===== config.mk =====
export PLATFORM = ihp-sg13g2
export DESIGN_NAME = entrada_tempo
export DESIGN_NICKNAME = d
export VERILOG_FILES = /design/src/rtl/entrada_tempo.sv
export SDC_FILE = /design/constraint.sdc
export NUM_CORES = 1
export LEC_CHECK = 0
export ABC_AREA = 0
export ABC_CLOCK_PERIOD_IN_PS = 2600
export BUFFER_PORTS_ARGS = -buffer_cell sg13g2_buf_2
export CORE_MARGIN = 30
export CORE_UTILIZATION = 55
export CTS_BUF_LIST = sg13g2_buf_8 sg13g2_buf_16
export CTS_CLUSTER_SIZE = 6
export DETAILED_ROUTE_END_ITERATION = 12
export PLACE_DENSITY = 0.83
export SETUP_SLACK_MARGIN = 0.5
export SLEW_MARGIN = 20
export SYNTH_ARGS = -nofsm -noshare
export SYNTH_HDL_FRONTEND = slang
export SYNTH_SLANG_ARGS = --single-unit
export TNS_END_PERCENT = 1

===== constraint.sdc =====
create_clock -name clk -period 2.6 [get_ports clk]
set_clock_uncertainty 0.1 [all_clocks]
set_input_delay 0.65 -clock clk [delete_from_list [all_inputs] [get_ports clk]]
set_output_delay 0.65 -clock clk [all_outputs]
set_load 0.05 [all_outputs]

===== src/rtl/entrada_tempo.sv =====
// entrada_tempo: keypad time entry that validates BCD digits and strobes them into the countdown counters
module entrada_tempo #(
  parameter int unsigned SYNC_STAGES  = 2,
  parameter int unsigned SEC_TENS_MAX = 5
) (
  input  logic       clk,
  input  logic       clear,
  input  logic [9:0] keys,
  input  logic       start,
  input  logic       cancel,
  input  logic       enable,
  input  logic       done,
  output logic [3:0] sec_units,
  output logic [3:0] sec_tens,
  output logic [3:0] min_units,
  output logic       load_n,
  output logic [1:0] digit_cnt,
  output logic       busy,
  output logic       key_err
);
  typedef enum logic [1:0] {EMPTY, ENTRY, LOAD, HOLD} state_t;
  state_t state, state_n;
  logic [9:0] key_pipe [SYNC_STAGES];
  logic [SYNC_STAGES-1:0] start_pipe;
  logic [9:0] ks, ks_prev;
  logic ss, ss_prev, key_ev, start_ev, err_n, zero;
  logic [3:0] digit, su_n, st_n, mu_n;
  logic [1:0] cnt_n;
  assign ks = key_pipe[SYNC_STAGES-1];
  assign ss = start_pipe[SYNC_STAGES-1];
  // a new key event needs the whole pad to have been released in between
  assign key_ev = (ks != '0) && (ks_prev == '0);
  assign start_ev = ss && !ss_prev;
  assign load_n = state != LOAD;
  assign busy = (state == LOAD) || (state == HOLD);
  always_comb begin
    digit = '0;
    for (int i = 0; i < 10; i++) if (ks[i]) digit = 4'(i);
  end
  always_comb begin
    state_n = state;
    su_n = sec_units;
    st_n = sec_tens;
    mu_n = min_units;
    cnt_n = digit_cnt;
    err_n = 1'b0;
    case (state)
      EMPTY, ENTRY: begin
        if (start_ev) begin
          if (enable && (state == EMPTY || sec_tens > 4'(SEC_TENS_MAX))) err_n = 1'b1;
          else if (enable) state_n = LOAD;
        end else if (key_ev && enable) begin
          if (!$onehot(ks) || digit_cnt == 2'd3) err_n = 1'b1;
          else begin
            mu_n = sec_tens;
            st_n = sec_units;
            su_n = digit;
            cnt_n = digit_cnt + 2'd1;
            state_n = ENTRY;
          end
        end
      end
      LOAD: state_n = HOLD;
      default: ;
    endcase
    zero = cancel || (state == HOLD && done);
    if (zero) begin
      state_n = EMPTY;
      su_n = '0;
      st_n = '0;
      mu_n = '0;
      cnt_n = '0;
      err_n = 1'b0;
    end
  end
  always_ff @(posedge clk or negedge clear) begin
    if (!clear) begin
      for (int i = 0; i < SYNC_STAGES; i++) key_pipe[i] <= '0;
      start_pipe <= '0;
      ks_prev <= '0;
      ss_prev <= 1'b0;
      state <= EMPTY;
      sec_units <= '0;
      sec_tens <= '0;
      min_units <= '0;
      digit_cnt <= '0;
      key_err <= 1'b0;
    end else begin
      key_pipe[0] <= keys;
      for (int i = 1; i < SYNC_STAGES; i++) key_pipe[i] <= key_pipe[i-1];
      start_pipe <= {start_pipe[SYNC_STAGES-2:0], start};
      ks_prev <= ks;
      ss_prev <= ss;
      state <= state_n;
      sec_units <= su_n;
      sec_tens <= st_n;
      min_units <= mu_n;
      digit_cnt <= cnt_n;
      key_err <= err_n;
    end
  end
endmodule


==> out/results.tsv, run 1 <==
metric	value	unit
status	finished clean	
setup_viol	0	
yosysUniqueCellTypes	26	
syn_area	0.00378	sq mm
dieHeight	143	um
cts_tree	done	
initial_core_util	57.7	%
syn2layout_area_growth	14.7	%
cts_max_level	3	
power_density	363	mW/mm^2
ys_seq_elements	50	
wl_metal4	106	um
place_area	0.00409	sq mm
ioPinCount	33	
critPathSlowestCell	nand4_1	
postSynthAreaPerCell	21.7	sq um
fin_tns_setup	0	ns
grt_pass1_vias	1440	
max_clock_freq	529	MHz
nets	243	
crit_arrival	1.85	ns
fin_crit_sh	72.7	%
rsz0062_at_grt	false	
drtPass1Iterations	4	
io_buffers	32	
power	1570	uW
synthCells	174	
crit_family	simple AND/OR/NAND/NOR gates	
clkSlewWorstSetupHoldPaths	0.03	ns
p_int	1340	uW
die_w	143	um
finalMaxSlewViolations	0	
core_area	0.00655	sq mm
worst_pin_slew	0.263	ns
syn-num-nets	190	
swShare	14.9	%
ir_worst_vdd	2.26	mV
dr.first_iter.drc_count	60	
grt_max_degree	9	
startpoint_type	input pin	
drv_fanout	0	
n_fill_cell	307	
drc	0	
power_frac_clock	28.2	%
cts_resized	0	
p_switching	234	uW
grt_usage	4.32	%
clkLatencyLatePin	0.17	ns
overflow	0	
num_vias	1406	
yosysWarnings	1	
critPathMaxStageDelay	0.22	ns
crit_required	2.56	ns
crit_path_frequent_cell	nand4_1	
rows	21	
whs	0.0923	ns
drv_cap	0	
diodes	0	
final_hold_viol_count	0	
cts.sinks	50	
seq_area_frac_synth	64.7	%
post_drt_wl_per_cell	26.6	um
multiInputGateArea	0.00120	sq mm
cts-root-buf	buf_8	
postRouteAntennaNets	0	
antenna_found_initial	0	
dieArea	0.0204	sq mm
gp_congestion	0.506	
seqCellArea	0.00245	sq mm
fin_crit	1.89	ns
grt_first_pass_wirelength	9.59	mm
critical_path_buf_inv_count	3	
endpoint_kind	register	
min_path_type	register to register	
taps	0	
combPwrFrac	4.3	%
p_seq_share	67.5	%
cts_made_buffers	9	
cts_buffer_depth	2	
dpl.hpwl	4.72	mm
drive_above_1_share	20.8	%
fin_area	0.00434	sq mm
path_class	input pin to register	
path_max_fanout	7	
dr_wl_metal3	2.48	mm
crit_chain	buf_2 -> inv_1 -> nor4_1 -> nand4_1 -> nor3_1 -> nand4_1 -> buf_1 -> mux2_2	
totalWireLength	6.15	mm
power_leakage	0.167	uW
viasPerCell	6.09	
slew_headroom	89.5	%
wl_metal2	3.56	mm
## layout make-up
class | count | area share (%)
Multi-Input combinational cell | 111 | 27.7
Inverter | 9 | 1.13
Clock inverter | 6 | 0.753
Clock buffer | 9 | 4.89
Timing Repair Buffer | 46 | 9.07
Sequential cell | 50 | 56.4
## stage by stage
stage | utilization (%) | setup WS (ns) | instances
3_5_place_dp | 62.4 | 0.420 | 215
4_1_cts | 66.1 | 0.578 | 230
5_1_grt | 66.2 | 0.636 | 231
6_report | 66.2 | 0.710 | 231
3_3_place_gp | 62.4 | 0.497 | 215
2_1_floorplan | - | 0.850 | 174
## worst paths after layout
kind | startpoint | to | slack [ns] | cells after the start
setup / recovery | enable | digit_cnt[0]$_DFFE_PN0P_ | 0.71 | 8
hold / removal | key_pipe[13]$_DFF_PN0_ | ks[3]$_DFF_PN0_ | 0.09 | 0
setup reg to reg | ks[1]$_DFF_PN0_ | digit_cnt[0]$_DFFE_PN0P_ | 0.84 | 7
hold reg to reg | key_pipe[13]$_DFF_PN0_ | ks[3]$_DFF_PN0_ | 0.09 | 0
max in group asynchronous | clear | start_pipe[1]$_DFF_PN0_ | 1.21 | 4
min in group asynchronous | clear | key_pipe[10]$_DFF_PN0_ | 0.61 | 1
## Yosys cell counts
cell type  number  area (sq um)
nand2_1         8          58.1
nand2b_1        8          72.6
and3_1          2          25.4
buf_16          1          45.4
mux2_1          9           163
nand4_1         4          43.5
a21oi_1         6          54.4
dfrbpq_1       50          2450
xnor2_1         4          58.1
and2_1         16           145
nor2_1          9          65.3
or2_1           2          18.1
nand3_1         5          45.4
or4_1           2          29.0
or2_2           1          10.9
buf_1           1          7.26
o21ai_1         8          72.6
a22oi_1         2          21.7
nor3_1          4          36.3
nor4_1          6          65.3
mux2_2          5          99.8
a21o_1          3          38.1
buf_4           2          29.0
nor2b_1         4          36.3
inv_1           9          49.0
a221oi_1        3          43.5
## flip-flops by register name, indices dropped and copies added, names as in the netlist
name	count
sec_units	4
state	2
ks	10
ks_prev	10
sec_tens	4
digit_cnt	2
start_pipe	2
min_units	4
key_pipe	10
ss_prev	1
key_err	1
## cell families (layout without fill, tap and decap cells)
| kind of cell | after synthesis | count (layout) | synth area share [%] |
|---|---|---|---|
| flip-flops | 50 | 50 | 64.7 |
| XOR/XNOR | 4 | 4 | 1.53 |
| multiplexers | 14 | 14 | 6.95 |
| AO/OA/AOI/OAI | 22 | 22 | 6.09 |
| buffers and inverters | 13 | 70 | 3.45 |
| AND/OR/NAND/NOR | 71 | 71 | 17.2 |
## metal layers
metal   vias to the layer above  share of wire (%)  track usage, %
Metal4                        0                1.7               0
Metal3                       26                 40            6.27
Metal5                        -                  0               0
Metal2                      629                 58            11.6
Metal1                      751                  -               -
## cells in the final DEF (no fill, tap or decap), drive strengths merged, types with 3 or more instances in the layout
cell type / n
a21o: 3
a21oi: 6
a221oi: 3
and2: 16
buf: 55
dfrbpq: 50
inv: 15
mux2: 14
nand2: 8
nand2b: 8
nand3: 5
nand4: 4
nor2: 9
nor2b: 4
nor3: 4
nor4: 6
o21ai: 8
or2: 3
xnor2: 4
## what timing repair did
| item | CTS | global route |
|---|---|---|
| setup buffers | 0 | 1 |
| hold buffers | 0 | 0 |
| endpoints found under the setup margin | 0 | 6 |
## power by group through the flow
stage	combinational (uW)	clock (uW)	sequential (uW)
3_5_place_dp	67.0	0	1070
5_1_grt	74.7	480	1060
3_3_place_gp	64.9	0	1070
2_1_floorplan	36.5	0	1070
4_1_cts	67.5	457	1060
6_report	67.5	444	1060
Power figures use the tool's default switching activity.
==> inputs of run 2 (changes only) <==
- ABC_CLOCK_PERIOD_IN_PS: 2600 -> 1850
- clock period: 2.6 -> 1.85 ns (I/O delays scaled with it)
==> out/results.tsv, run 2 (synthesized netlist as in run 1, its figures left out) <==
metric	value	unit
ioPinCount	33	
dieHeight	143	um
n_fill_cell	282	
seqCellArea	0.00245	sq mm
io_buffers	32	
diodes	0	
grt_max_degree	9	
fin_cells	248	
crit_required	1.81	ns
drc	0	
crit_arrival	1.60	ns
worstSetupStartpoint	ks[5]$_DFF_PN0_	
postRouteAntennaNets	0	
nets	259	
totalWireLength	6.31	mm
worstHoldPathCells	0	
path_class	register to register	
wl_metal4	124	um
max_clock_freq	609	MHz
rows	21	
clkLatencyLatePin	0.17	ns
setup_ws	0.209	ns
p_int	1890	uW
setup_viol	0	
rsz0062_at_grt	true	
hold_start	key_pipe[12]$_DFF_PN0_	
drive_above_1_share	23.0	%
dp.cells	220	
fin_crit	1.64	ns
startpoint_type	register	
min_path_type	register to register	
finalMaxSlewViolations	0	
die_w	143	um
clkSlewWorstSetupHoldPaths	0.03	ns
antenna_found_initial	0	
rr_worst_depth	12	
final_cell_mix	48 x dfrbpq_1, 33 x buf_2, 24 x buf_1	
power_frac_clock	28.0	%
combPwrFrac	4.9	%
syn2layout_area_growth	20.6	%
num_vias	1451	
grt_pass1_vias	1438	
grt_first_pass_wirelength	9.40	mm
p_seq_share	67.1	%
cts.sinks	50	
dr_wl_metal3	2.49	mm
timing.rr.start	ks[5]$_DFF_PN0_	
drtPass1Iterations	4	
cts_made_buffers	9	
initial_core_util	57.7	%
grt_usage	4.25	%
drv_cap	0	
cts-root-buf	buf_8	
post-place-ws	0.108	ns
dr.first_iter.drc_count	74	
post_drt_wl_per_cell	25.4	um
reg2reg_to	sec_units[3]$_DFFE_PN0P_	
cts_buffer_depth	2	
whs	0.0908	ns
worst_pin_slew	0.235	ns
drv_fanout	0	
power_leakage	0.158	uW
multiInputGateArea	0.00121	sq mm
ir_worst_vdd	3.20	mV
reg2reg_slack	0.21	ns
final_common_cell	dfrbpq_1	
swShare	15.0	%
power_density	488	mW/mm^2
fin_tns_setup	0	ns
dieArea	0.0204	sq mm
endpoint_kind	register	
fin_crit_sh	88.7	%
cts_max_level	3	
path_max_fanout	4	
hold_end	ks[2]$_DFF_PN0_	
status	finished clean	
final_hold_viol_count	0	
wl_metal2	3.69	mm
cts_tree	done	
viasPerCell	5.85	
overflow	0	
taps	0	
gp_congestion	0.506	
core_area	0.00655	sq mm
dpl.hpwl	4.60	mm
slew_headroom	90.6	%
p_switching	333	uW
[run 2: changes by cell type in the layout (fill, tap and decap cells not counted), sizes merged]
cell	delta
buf	+16
inv	+1
[run 2: what timing repair did]
action | in CTS | in global routing
hold buffers | 0 | 0
pin swaps | 6 | 1
hold endpoints to repair | 0 | 0
gates resized for setup | 3 | 6
setup endpoints to repair | 14 | 16
setup buffers | 11 | 1
[run 2: worst max-delay path by stage]
stage                                     to  slack [ns]  depth (start not counted)
finish              sec_units[3]$_DFFE_PN0P_        0.21                         12
global route        sec_units[3]$_DFFE_PN0P_        0.15                         12
global placement     sec_tens[1]$_DFFE_PN0P_        0.18                          8
CTS                 sec_units[3]$_DFFE_PN0P_        0.33                          9
floorplan            sec_tens[1]$_DFFE_PN0P_        0.40                          8
detailed placement  min_units[2]$_DFFE_PN0P_        0.11                          8
[run 2: per-layer routing]
layer   track usage [%]  part of all wire, %  up-vias
Metal2             11.3                   58      623
Metal1                -                    -      794
Metal4                0                  2.0        2
Metal3             6.29                   39       32
Metal5                0                0.032        -
[run 2: metrics by stage]
step                area [sq um]  utilization [%]  power [uW]
floorplan                   3810                -        1560
global placement            4160             63.4        1600
detailed placement          4160             63.4        1600
CTS                         4510             68.8        2240
global route                4560             69.6        2290
finish                      4560             69.6        2230
[run 2: cell type report]
| cell class | count | area share, % |
|---|---|---|
| repair buffers | 62 | 12.8 |
| clock inverters | 7 | 0.835 |
| multi-input cells | 111 | 26.6 |
| clock buffers | 9 | 4.65 |
| flip-flops and latches | 50 | 53.8 |
| inverters | 9 | 1.35 |
[run 2: power groups by stage]
stage | sequential [uW] | clock, uW | combinational (uW)
after global placement | 1510 | 0 | 93.5
after CTS | 1490 | 638 | 105
final | 1490 | 624 | 110
after floorplan | 1500 | 0 | 52.0
after global routing | 1500 | 676 | 119
after detailed placement | 1510 | 0 | 95.3
[run 2: critical path: stages, from the launching register on]
cell and delay, ns:
dfrbpq_2 0.19, xnor2_1 0.17, buf_1 0.13, buf_1 0.08
buf_1 0.07, buf_2 0.08, xnor2_1 0.06, nand2_1 0.06
and2_1 0.10, nand4_1 0.13, buf_4 0.14, buf_8 0.08
mux2_2 0.14
==> inputs of run 3 (changes only) <==
- ABC_AREA: 0 -> 1
- PLACE_DENSITY: 0.83 -> 0.84
==> out/results.tsv, run 3 <==
metric	value	unit
clkSlewWorstSetupHoldPaths	0.03	ns
grt_usage	4.26	%
multiInputGateArea	0.00109	sq mm
finalMaxSlewViolations	0	
worstHoldPathCells	0	
crit_chain	nand2_2 -> nand3_1 -> nand2_1 -> nand2_2 -> buf_1 -> nand2b_1 -> nor2_1 -> nand2_1 -> nor2_2 -> nand2_2 -> nor2b_2 -> nor2_2 -> buf_8 -> o21ai_1	
ir_worst_vdd	3.33	mV
rr_worst_depth	14	
totalWireLength	6.09	mm
n_fill_cell	281	
yosysTopAreaCellShare	67.7	%
yosysUniqueCellTypes	24	
path_class	register to register	
cts.sinks	50	
fin_crit	1.55	ns
endpoint_kind	register	
cts_made_buffers	9	
grt_max_degree	9	
final_hold_viol_count	0	
reg2reg_slack	0.30	ns
grt_pass1_vias	1420	
synth_ff_type	dfrbpq_1	
startpoint_type	register	
synth_common_cells	50 x dfrbpq_1, 38 x nand2_1, 15 x inv_1	
rows	21	
syn-num-nets	203	
cts_tree	done	
fin_crit_sh	83.8	%
cts_buffer_depth	2	
core_area	0.00640	sq mm
crit_arrival	1.49	ns
synth.most_common_cell	dfrbpq_1	
dpl.hpwl	4.50	mm
dr.first_iter.drc_count	96	
crit_path_frequent_cell	nand2_2	
worstSetupStartpoint	ks[1]$_DFF_PN0_	
slew_headroom	90.4	%
postSynthAreaPerCell	19.3	sq um
rsz0062_at_grt	true	
syn2layout_area_growth	23.1	%
dieHeight	141	um
diodes	0	
max_clock_freq	645	MHz
nets	268	
fin_cells	256	
synth_area_leaders	dfrbpq_1 68%, nand2_1 7.6%, nand3_1 3.3%	
taps	0	
drc	0	
power	2320	uW
status	finished clean	
ioPinCount	33	
setup_viol	0	
postRouteAntennaNets	0	
fin_tns_setup	0	ns
final_common_cell	dfrbpq_1	
power_density	520	mW/mm^2
antenna_found_initial	0	
seqCellArea	0.00246	sq mm
power_leakage	0.155	uW
initial_core_util	56.5	%
critPathMaxStageDelay	0.21	ns
final_cell_mix	46 x dfrbpq_1, 33 x buf_2, 29 x nand2_1	
post_drt_wl_per_cell	23.8	um
gp_congestion	0.491	
syn_area	0.00362	sq mm
cts_max_level	3	
overflow	0	
clkLatencyLatePin	0.17	ns
io_buffers	32	
yosysWarnings	1	
ys_seq_elements	50	
yosysTopAreaCell	dfrbpq_1	
reg2reg_to	sec_units[2]$_DFFE_PN0P_	
cp-endpoint	sec_units[2]$_DFFE_PN0P_	
synthCells	187	
dp.cells	227	
drive_above_1_share	30.1	%
drv_cap	0	
timing.rr.start	ks[1]$_DFF_PN0_	
worst_pin_slew	0.241	ns
viasPerCell	5.71	
cts-root-buf	buf_8	
drtPass1Iterations	4	
num_vias	1462	
path_max_fanout	8	
grt_first_pass_wirelength	9.27	mm
die_w	141	um
crit_required	1.79	ns
drv_fanout	0	
min_path_type	register to register	
dieArea	0.0199	sq mm
seq_area_frac_synth	67.7	%
critPathSlowestCell	dfrbpq_2	
==> run 3: cell count changes in the layout (fill, tap and decap cells not counted), sizes merged, moves of 5 or more <==
cell and change:
nand2 +35, buf -5, nor2 +5, o21ai +5
inv +7, and2 -16, mux2 -14, nand3 +8
==> run 3: metrics by stage <==
| step | hold WS (ns) | cell area (sq um) | setup WS (ns) | util (%) |
|---|---|---|---|---|
| 2_1_floorplan | 0.0836 | 3640 | 0.328 | - |
| 3_3_place_gp | 0.0840 | 3960 | 0.138 | 61.9 |
| 3_5_place_dp | 0.0842 | 3960 | 0.0684 | 61.9 |
| 4_1_cts | 0.0903 | 4360 | 0.355 | 68.1 |
| 5_1_grt | 0.0926 | 4450 | 0.187 | 69.6 |
| 6_report | 0.0908 | 4450 | 0.300 | 69.6 |
==> run 3: where the power goes <==
part	switching [uW]	total, uW	internal [uW]
Sequential	21.6	1520	1500
Combinational	110	176	65.6
Clock	253	621	367
==> run 3: worst min path at each step <==
| stage | from | end | slack (ns) |
|---|---|---|---|
| after global routing | key_pipe[17]$_DFF_PN0_ | ks[7]$_DFF_PN0_ | 0.09 |
| after CTS | key_pipe[10]$_DFF_PN0_ | ks[0]$_DFF_PN0_ | 0.09 |
| after floorplan | key_pipe[10]$_DFF_PN0_ | ks[0]$_DFF_PN0_ | 0.08 |
| after global placement | key_pipe[11]$_DFF_PN0_ | ks[1]$_DFF_PN0_ | 0.08 |
| final | key_pipe[10]$_DFF_PN0_ | ks[0]$_DFF_PN0_ | 0.09 |
| after detailed placement | key_pipe[11]$_DFF_PN0_ | ks[1]$_DFF_PN0_ | 0.08 |
==> run 3: repair_timing <==
| item | in CTS | in global routing |
|---|---|---|
| setup buffers | 6 | 8 |
| gates resized for setup | 19 | 10 |
| cloned | 0 | 0 |
| endpoints found under the setup margin | 16 | 18 |
| pin swaps | 11 | 7 |
| hold buffers | 0 | 0 |
==> run 3: worst max-delay path: cells and delay by family (launching register included) <==
family          cells  cell delay, ns
compound gates      1            0.09
flops               1            0.21
simple gates       11            0.84
buf+inv             2            0.18
==> run 3: final cells by class <==
cell class | instances | area share (%)
inverter | 17 | 2.32
clock inverter | 6 | 0.733
timing repair buffer | 57 | 12.6
multi-input combinational | 117 | 24.4
clock buffer | 9 | 4.77
sequential | 50 | 55.2
==> run 3: logic make-up (layout without fill, tap and decap cells) <==
kind of cell | count (synthesis) | count (layout) | synth area share (%)
buffers and inverters | 20 | 89 | 3.91
AOI/OAI and AO/OA | 26 | 26 | 6.72
DFF | 50 | 50 | 67.7
and+or+nand+nor | 91 | 91 | 21.6
==> run 3: metal layers <==
metal | global-route usage [%] | wire, um | up-vias | part of all wire, %
Metal5 | 0 | 1 | - | 0.016
Metal4 | 0 | 284 | 2 | 4.7
Metal3 | 5.89 | 2310 | 59 | 38
Metal2 | 11.8 | 3500 | 616 | 57
Metal1 | - | - | 785 | -
